$ cat config.mk
export PLATFORM = ihp-sg13g2
export DESIGN_NAME = regfile_client
export DESIGN_NICKNAME = d
export VERILOG_FILES = /design/src/rtl/regfile_client.sv
export SDC_FILE = /design/constraint.sdc
export NUM_CORES = 1
export LEC_CHECK = 0
export BUFFER_PORTS_ARGS = -buffer_cell sg13g2_buf_2
export CAP_MARGIN = 15
export CORE_ASPECT_RATIO = 0.9
export CORE_MARGIN = 17
export CORE_UTILIZATION = 51
export CTS_CLUSTER_SIZE = 4
export DETAILED_ROUTE_END_ITERATION = 6
export PLACE_DENSITY = 0.83
export SYNTH_ARGS = -nofsm -noshare
export SYNTH_HDL_FRONTEND = slang
export SYNTH_SLANG_ARGS = --single-unit
$ cat constraint.sdc
create_clock -name clk -period 3.8 [get_ports clk]
set_input_delay 0.57 -clock clk [delete_from_list [all_inputs] [get_ports clk]]
set_output_delay 0.57 -clock clk [all_outputs]
set_load 0.01 [all_outputs]
$ cat src/rtl/regfile_client.sv
// Command-driven initiator for the 32x32 register file: sequences read, write,
// fill and clear-all operations and returns one response per accepted command.
module regfile_client #(
  parameter int unsigned RD_LAT = 1
) (
  input  logic        clk,
  input  logic        reset,
  input  logic        cmd_valid,
  output logic        cmd_ready,
  input  logic [1:0]  cmd_op,
  input  logic [4:0]  cmd_addr_a,
  input  logic [4:0]  cmd_addr_b,
  input  logic [31:0] cmd_data,
  input  logic [4:0]  cmd_count,
  output logic        rf_read_enable,
  output logic [4:0]  rf_out_addr_1,
  output logic [4:0]  rf_out_addr_2,
  input  logic [31:0] rf_out_data_1,
  input  logic [31:0] rf_out_data_2,
  output logic        rf_write_enable,
  output logic [4:0]  rf_in_addr,
  output logic [31:0] rf_in_data,
  output logic        rf_reset,
  output logic        rsp_valid,
  input  logic        rsp_ready,
  output logic [31:0] rsp_data_1,
  output logic [31:0] rsp_data_2
);

  typedef enum logic [2:0] {
    S_IDLE,
    S_READ,
    S_WRITE,
    S_FILL,
    S_CLEAR,
    S_RESP
  } state_e;

  state_e      state_q, state_d;
  logic [4:0]  addr_a_q, addr_a_d;
  logic [4:0]  addr_b_q, addr_b_d;
  logic [31:0] data_q, data_d;
  logic [31:0] rsp1_q, rsp1_d;
  logic [31:0] rsp2_q, rsp2_d;
  logic [5:0]  cnt_q, cnt_d;

  always_ff @(posedge clk or posedge reset) begin
    if (reset) begin
      state_q  <= S_IDLE;
      addr_a_q <= '0;
      addr_b_q <= '0;
      data_q   <= '0;
      rsp1_q   <= '0;
      rsp2_q   <= '0;
      cnt_q    <= '0;
    end else begin
      state_q  <= state_d;
      addr_a_q <= addr_a_d;
      addr_b_q <= addr_b_d;
      data_q   <= data_d;
      rsp1_q   <= rsp1_d;
      rsp2_q   <= rsp2_d;
      cnt_q    <= cnt_d;
    end
  end

  // addr_a_q doubles as the running fill address; cnt_q is the read latency
  // countdown or the number of fill writes still to issue.
  always_comb begin
    state_d  = state_q;
    addr_a_d = addr_a_q;
    addr_b_d = addr_b_q;
    data_d   = data_q;
    rsp1_d   = rsp1_q;
    rsp2_d   = rsp2_q;
    cnt_d    = cnt_q;
    unique case (state_q)
      S_IDLE: begin
        if (cmd_valid && cmd_ready) begin
          addr_a_d = cmd_addr_a;
          addr_b_d = cmd_addr_b;
          data_d   = cmd_data;
          rsp1_d   = '0;
          rsp2_d   = '0;
          unique case (cmd_op)
            2'b00: begin
              state_d = S_READ;
              cnt_d   = 6'(RD_LAT - 1);
            end
            2'b01: state_d = S_WRITE;
            2'b10: begin
              state_d = S_FILL;
              cnt_d   = (cmd_count == 5'd0) ? 6'd32 : {1'b0, cmd_count};
            end
            default: state_d = S_CLEAR;
          endcase
        end
      end
      S_READ: begin
        if (cnt_q == 6'd0) begin
          rsp1_d  = rf_out_data_1;
          rsp2_d  = rf_out_data_2;
          state_d = S_RESP;
        end else begin
          cnt_d = cnt_q - 6'd1;
        end
      end
      S_WRITE: state_d = S_RESP;
      S_FILL: begin
        addr_a_d = addr_a_q + 5'd1;
        cnt_d    = cnt_q - 6'd1;
        if (cnt_q == 6'd1) state_d = S_RESP;
      end
      S_CLEAR: state_d = S_RESP;
      S_RESP: begin
        if (rsp_ready) state_d = S_IDLE;
      end
      default: state_d = S_IDLE;
    endcase
  end

  always_comb begin
    cmd_ready       = (state_q == S_IDLE) && !reset;
    rsp_valid       = (state_q == S_RESP);
    rsp_data_1      = rsp_valid ? rsp1_q : '0;
    rsp_data_2      = rsp_valid ? rsp2_q : '0;
    rf_read_enable  = 1'b0;
    rf_out_addr_1   = '0;
    rf_out_addr_2   = '0;
    rf_write_enable = 1'b0;
    rf_in_addr      = '0;
    rf_in_data      = '0;
    rf_reset        = 1'b0;
    unique case (state_q)
      S_READ: begin
        rf_read_enable = 1'b1;
        rf_out_addr_1  = addr_a_q;
        rf_out_addr_2  = addr_b_q;
      end
      S_WRITE, S_FILL: begin
        rf_write_enable = 1'b1;
        rf_in_addr      = addr_a_q;
        rf_in_data      = data_q;
      end
      S_CLEAR: rf_reset = 1'b1;
      default: ;
    endcase
  end

endmodule

==> results.sh, run 1 <==
export IMPL_cp_slowest_stage_delay_ns=0.26
export IMPL_routed_via_count=5311
export IMPL_insertion_delay_ns=0.36
export IMPL_cell_type_with_the_largest_total_area_after_synthesis="dfrbpq_1"
export IMPL_synth_seq_cells=115
export IMPL_worst_r2r_startpoint="cnt_q[2]"
export IMPL_synth_avg_cell_area_um2=17.3
export IMPL_critical_path_top_delay_family="buffers and inverters"
export IMPL_cts_tree="built"
export IMPL_synthMostInstantiatedCell="nand2_1"
export IMPL_grt_pass1_wl_mm=38.3
export IMPL_place_port_buffers=232
export IMPL_critical_path_slowest_cell="dfrbpq_1"
export IMPL_critical_path_most_common_cell="buf_1"
export IMPL_maximum_number_of_pins_on_one_net_before_global_route_repair=17
export IMPL_post_cts_hold_buffer_count=0
export IMPL_initial_core_util_pct=52.8
export IMPL_first_pass_detailed_route_iteration_total=4
export IMPL_synth_fp_nets=726
export IMPL_setup_repair_after_global_routing_missed_its_margin="false"
export IMPL_min_delay_path_class="flop to flop"
export IMPL_grt_pass1_vias=5557
export IMPL_core_region_area_um2=19900
export IMPL_drv_slew=0
export IMPL_worst_slew_pin_transition_ns=0.293
export IMPL_seq_area_frac_synth_pct=53.5
export IMPL_drv_fanout=1
export IMPL_num_antenna_cells=0
export IMPL_pin_count=233
export IMPL_synthesis_yosys_warnings=1
export IMPL_cp_endpoint="rsp_data_2[5]"
export IMPL_die_width_um=185
export IMPL_drc=0
export IMPL_fp_dieArea_um2=31600
export IMPL_synthesis_area_um2=10500
export IMPL_synth_lib_cells_used_distinct=27
export IMPL_drt_initial_drc_count=251
export IMPL_place_congestion=0.587
export IMPL_holdWs_ns=0.283
export IMPL_vdd_ir_drop_worst_mv=6.09
export IMPL_max_cap_violations=0
export IMPL_placed_area_um2=12400
export IMPL_final_period_utilization_pct=66.1
export IMPL_cts_htree_levels=5
export IMPL_violated_checks="fanout limit"
export IMPL_detail_route_vias_per_cell=5.75
export IMPL_final_cell_area_um2=14000
export IMPL_globalRouteTotalUtil_pct=10.5
export IMPL_syn_instance_count=609
export IMPL_cts_inserted_buffers=49
export IMPL_syn2layout_area_growth_pct=33.2
export IMPL_most_frequent_cells_after_synthesis="nand2_1 (134), and2_1 (118), dfrbpq_1 (115)"
export IMPL_clock_sinks=115
export IMPL_endpoint_kind="primary output"
export IMPL_startpoint="state_q[2]"
export IMPL_cts_clk_slew_worst_paths_ns=0.02
export IMPL_place_detailed_hpwl_mm=20.0
export IMPL_netlist_area_leader_share_pct=53.5
export IMPL_die_height_um=170
export IMPL_r2r_end="rsp1_q[12]"
export IMPL_outcome="finished with violations"
export IMPL_post_cts_repair_setup_buffers=0
export IMPL_post_cts_resized_instances=0
export IMPL_worstSetupPathDepth=8
export IMPL_clock_skew_after_layout_ns=0.00459
export IMPL_p_per_area_nw_per_um2=385
export IMPL_final_net_count=1030
export IMPL_grt_antenna_before_repair=0
export IMPL_setup_violations=0
export IMPL_ff2ff_setup_slack_ns=1.96
export IMPL_timing_slew_headroom_pct=88.3
export IMPL_fin_setup_tns_ns=0
export IMPL_layout_core_utilization_pct=70.3
export IMPL_clk_path_buf_depth=3
export IMPL_cells_along_the_critical_path="inv_1, nor3_2, buf_1, buf_1, buf_1, buf_1, and2_1, buf_2"
export IMPL_period_minus_slack_ns=2.51
export IMPL_hold_viol=0
export IMPL_cts_root_buffer="buf_8"
export IMPL_routed_wl_mm=25.4
export IMPL_globalRoute_totalOverflow=0
export IMPL_timing_critical_path_from_type="flop"
export IMPL_leakage_uw=0.492
export IMPL_reg2reg_depth=9
export IMPL_worstPathArrival_ns=1.94
export IMPL_critPathKind="flop to primary output"
export IMPL_synth_flop_cell="dfrbpq_1"
export IMPL_final_antenna_net_count=0
export IMPL_rows=35
export IMPL_final_layout_size_suffix_gt1_share_pct=31.4
export IMPL_fmax_mhz=398
export IMPL_n_tap_cell=0
export IMPL_wl_per_cell_um=27.5
export IMPL_crit_required_ns=3.23
export IMPL_path_buf_inv=6
export IMPL_netlist_top_cells_area="dfrbpq_1 (54%), and2_1 (10%), nand2_1 (9.2%)"
export IMPL_crit_fanout=8
export IMPL_fillers=897
## sequential cells by signal, indices dropped and copies added (netlist names)
signal	cells
addr_a_q	5
addr_b_q	5
cnt_q	6
data_q	32
rsp1_q	32
rsp2_q	32
state_q	3
## cell type report
class                           instances  area [µm²]  share of cell area (%)
Clock buffer                           49        1500                    10.7
Clock inverter                         13        70.8                   0.505
Inverter                                6        32.7                   0.233
Multi-Input combinational cell        440        4180                    29.8
Sequential cell                       115        5630                    40.2
Timing Repair Buffer                  301        2610                    18.6
## how the worst min path moves through the flow
stage / slack, ns / startpoint / endpoint / cells after the start
2_1_floorplan: 0.26 / rsp1_q[0] / rsp1_q[0] / 2
3_3_place_gp: 0.27 / rsp1_q[30] / rsp1_q[30] / 2
3_5_place_dp: 0.28 / rsp1_q[23] / rsp1_q[23] / 2
4_1_cts: 0.28 / rsp1_q[23] / rsp1_q[23] / 2
5_1_grt: 0.30 / rsp1_q[19] / rsp1_q[19] / 2
6_report: 0.28 / rsp1_q[23] / rsp1_q[23] / 2
## cell families (layout without fill, tap and decap cells)
logic type                after synthesis  in the layout  share of synthesized area (%)
DFF                                   115            115                           53.5
and+or+nand+nor                       368            368                           29.8
muxes                                  39             39                           6.72
xor gates and xnor gates                2              2                          0.276
buffers and inverters                  54            369                           6.79
AOI/OAI and AO/OA                      31             31                           2.91
## worst register-to-register path, stage by stage, from the launching register on
cell      delay, ns
dfrbpq_1       0.21
nor4_2         0.24
and2_1         0.18
nand3_1        0.24
buf_1          0.21
buf_1          0.17
buf_1          0.15
buf_1          0.17
nand3_1        0.09
nand2_1        0.06
## layer usage
layer	vias to the layer above	wire, µm	track usage (%)
Metal2	2468	13200	26.5
Metal1	2706	-	-
Metal3	137	11400	16.4
Metal5	-	0	0
Metal4	0	707	0.198
## layout by cell type (no fill, tap or decap)
master,count
buf_2,232
nand2_1,134
and2_1,118
dfrbpq_1,115
nand3_1,76
buf_1,69
mux2_1,39
buf_8,33
inv_1,19
buf_16,16
o21ai_1,14
nor2_1,13
a21oi_1,7
a22oi_1,7
nand2b_1,6
nor3_1,5
nor2b_1,3
nand2_2,3
nor3_2,2
nor2b_2,2
xor2_1,2
nor4_2,2
nand3b_1,2
a21o_1,2
or2_1,1
a221oi_1,1
nor4_1,1
## through the flow
| stage | total power (µW) | std cells | worst slack [ns] |
|---|---|---|---|
| floorplan | 3320 | 609 | 0.672 |
| global placement | 3590 | 862 | 1.80 |
| detailed placement | 3660 | 862 | 1.68 |
| CTS | 5420 | 924 | 1.27 |
| global route | 5640 | 924 | 1.10 |
| finish | 5410 | 924 | 1.29 |
## where the power goes
group          internal [µW]  switching (µW)  total, µW
sequential              2360             204       2570
combinational            517             583       1100
clock                   1250             485       1740
total                   4130            1270       5410
(Power assumes the default switching activity.)
==> inputs of run 2 (changes only) <==
Settings changed: ABC_AREA from default to 1, CORE_UTILIZATION 51 to 46, PLACE_DENSITY 0.83 to 0.79.
Clock period 3.8 ns to 2.2 ns, I/O delays scaled along.
==> run 2 against run 1 <==
Effect of this change: the flow still finishes with violations (fanout limit); total power is 80% higher; via count shrank 3.4%; worst setup slack got worse by 1.1 ns; sequential power increased by 69%; die area is 11% higher; largest power group unchanged; critical endpoint is now rsp_data_2[22]; highest routed layer unchanged.
==> results.sh, run 2 <==
export IMPL_outcome="finished with violations"
export IMPL_violated_checks="fanout limit"
export IMPL_critical_path_top_delay_family="buffers and inverters"
export IMPL_wl_metal4_um=390
export IMPL_max_cap_violations=0
export IMPL_syn_instance_count=662
export IMPL_detail_route_vias_per_cell=5.16
export IMPL_worstPathArrival_ns=1.65
export IMPL_synthMostInstantiatedCell="nand2_2"
export IMPL_rows=38
export IMPL_period_minus_slack_ns=1.98
export IMPL_final_antenna_net_count=0
export IMPL_setup_repair_after_global_routing_missed_its_margin="false"
export IMPL_ff2ff_setup_slack_ns=0.63
export IMPL_cts_inserted_buffers=49
export IMPL_startpoint="state_q[2]"
export IMPL_clk_path_buf_depth=3
export IMPL_synth_lib_cells_used_distinct=24
export IMPL_place_port_buffers=232
export IMPL_post_cts_hold_buffer_count=0
export IMPL_layout_top_registers="data_q x32, rsp1_q x32, rsp2_q x32"
export IMPL_grt_antenna_before_repair=0
export IMPL_netlist_area_leader_share_pct=52.0
export IMPL_fin_setup_tns_ns=0
export IMPL_worstSetupPathDepth=7
export IMPL_drt_initial_drc_count=200
export IMPL_cts_htree_levels=5
export IMPL_synthesis_yosys_warnings=1
export IMPL_globalRoute_totalOverflow=0
export IMPL_synth_fp_nets=779
export IMPL_routed_wl_mm=24.2
export IMPL_cp_slowest_stage_delay_ns=0.22
export IMPL_synth_seq_cells=115
export IMPL_clock_sinks=115
export IMPL_core_region_area_um2=23200
export IMPL_final_net_count=1100
export IMPL_dr_max_layer_used="Metal4"
export IMPL_synth_flop_cell="dfrbpq_1"
export IMPL_cts_root_buffer="buf_8"
export IMPL_place_congestion=0.602
export IMPL_num_antenna_cells=0
export IMPL_cells_along_the_critical_path="inv_1, nor3_1, inv_1, buf_1, buf_1, nor2b_1, buf_2"
export IMPL_p_per_area_nw_per_um2=674
export IMPL_final_period_utilization_pct=89.8
export IMPL_worst_r2r_startpoint="cnt_q[0]"
export IMPL_pin_count=233
export IMPL_grt_pass1_wl_mm=36.8
export IMPL_crit_fanout=8
export IMPL_insertion_delay_ns=0.36
export IMPL_post_cts_repair_setup_buffers=0
export IMPL_worstHoldPathCells=3
export IMPL_die_height_um=180
export IMPL_place_detailed_hpwl_mm=19.2
export IMPL_r2r_end="rsp1_q[10]"
export IMPL_worst_slew_pin_transition_ns=0.321
export IMPL_path_buf_inv=5
export IMPL_timing_critical_path_from_type="flop"
export IMPL_critical_path_slowest_cell="dfrbpq_1"
export IMPL_detailroute_wirelength_metal3_mm=11.4
export IMPL_seq_area_frac_synth_pct=52.0
export IMPL_netlist_top_cells_area="dfrbpq_1 (52%), nand2_2 (12%), nand2_1 (7.2%)"
export IMPL_globalRouteTotalUtil_pct=9.12
export IMPL_drv_fanout=1
export IMPL_holdWs_ns=0.149
export IMPL_critPathKind="flop to primary output"
export IMPL_initial_core_util_pct=46.8
export IMPL_mostFrequentLayoutCell="buf_2"
export IMPL_synthesis_area_um2=10800
export IMPL_fp_dieArea_um2=35200
export IMPL_vdd_ir_drop_worst_mv=15.4
export IMPL_wl_per_cell_um=24.3
export IMPL_syn2layout_area_growth_pct=33.0
export IMPL_die_width_um=196
export IMPL_drv_slew=0
export IMPL_final_layout_size_suffix_gt1_share_pct=42.1
export IMPL_cts_tree="built"
export IMPL_first_pass_detailed_route_iteration_total=4
export IMPL_cell_type_with_the_largest_total_area_after_synthesis="dfrbpq_1"
export IMPL_crit_required_ns=1.87
export IMPL_cp_endpoint="rsp_data_2[22]"
export IMPL_timing_slew_headroom_pct=87.2
export IMPL_reg2reg_depth=7
export IMPL_routed_via_count=5132
export IMPL_endpoint_kind="primary output"
export IMPL_min_delay_path_class="input port to flop"
export IMPL_cts_clk_slew_worst_paths_ns=0.02
export IMPL_drc=0
export IMPL_grt_pass1_vias=5504
export IMPL_fmax_mhz=506
export IMPL_setup_violations=0
export IMPL_wirelength_metal2_mm=12.3
export IMPL_most_used_cells_in_the_layout_excluding_fill_and_tap_cells="buf_2 (234), nand2_2 (124), dfrbpq_1 (115)"
export IMPL_maximum_number_of_pins_on_one_net_before_global_route_repair=17
export IMPL_hold_viol=0
export IMPL_n_tap_cell=0
export IMPL_synth_avg_cell_area_um2=16.4
export IMPL_post_cts_resized_instances=0
export IMPL_most_frequent_cells_after_synthesis="nand2_2 (124), dfrbpq_1 (115), nand2_1 (107)"
export IMPL_clock_skew_after_layout_ns=0.00479
export IMPL_leakage_uw=0.662
-- run 2: cell types whose count changed after synthesis, moves of 8 or more --
cell	change
a21oi_1	+23
and2_1	-117
nor2_1	+60
inv_1	+37
nand2_1	-27
buf_2	-10
buf_8	-8
nand3_1	-63
nor2b_1	+74
mux2_1	-26
nand2_2	+121
-- run 2: kinds of logic (layout without fill, tap and decap cells) --
kind of cell	after synthesis	after routing	share of synthesized area [%]
AND/OR/NAND/NOR	411	411	33.6
flip-flops	115	115	52.0
buffers and inverters	77	409	8.06
AO/OA/AOI/OAI	44	44	3.87
multiplexers	13	13	2.18
XOR/XNOR	2	2	0.268
-- run 2: per-stage QoR --
stage          total power (µW)  instances  util [%]  cell area, µm²  setup slack [ns]
6_report                   9710        994      62.2           14400             0.225
2_1_floorplan              6320        662         -           10800             0.138
3_5_place_dp               6740        932      55.4           12800             0.548
5_1_grt                   10200        994      62.2           14400           0.00275
3_3_place_gp               6680        932      55.4           12800             0.595
4_1_cts                    9760        994      62.2           14400             0.162
-- run 2: layout make-up --
class | count | area, µm²
Fill cell | 1199 | 8760
Sequential cell | 115 | 5630
Multi-Input combinational cell | 470 | 4330
Timing Repair Buffer | 303 | 2630
Clock buffer | 49 | 1500
Inverter | 44 | 243
Clock inverter | 13 | 70.8
-- run 2: worst min-delay path by stage --
| stage | end | startpoint | slack [ns] |
|---|---|---|---|
| final | rsp2_q[13] | rf_out_data_2[13] | 0.15 |
| after global routing | rsp1_q[8] | rf_out_data_1[8] | 0.12 |
| after CTS | rsp1_q[8] | rf_out_data_1[8] | 0.13 |
| after detailed placement | rsp1_q[9] | rsp1_q[9] | 0.28 |
| after global placement | rsp2_q[31] | rsp2_q[31] | 0.27 |
| after floorplan | rsp1_q[29] | rsp1_q[29] | 0.26 |
-- run 2: metal layers --
layer   vias to the layer above  GRT usage [%]
Metal5                        -              0
Metal4                        0              0
Metal3                       84           15.5
Metal2                     2255           21.8
Metal1                     2793              -
-- run 2: tightest hold or removal path, stage by stage --
cell and delay (ns):
buf_2 0.06, nand2_1 0.04, nand2_2 0.04
-- run 2: where the power goes --
part	switching (µW)	internal, µW
combinational	1350	1040
clock	811	2170
sequential	316	4030
total	2480	7230
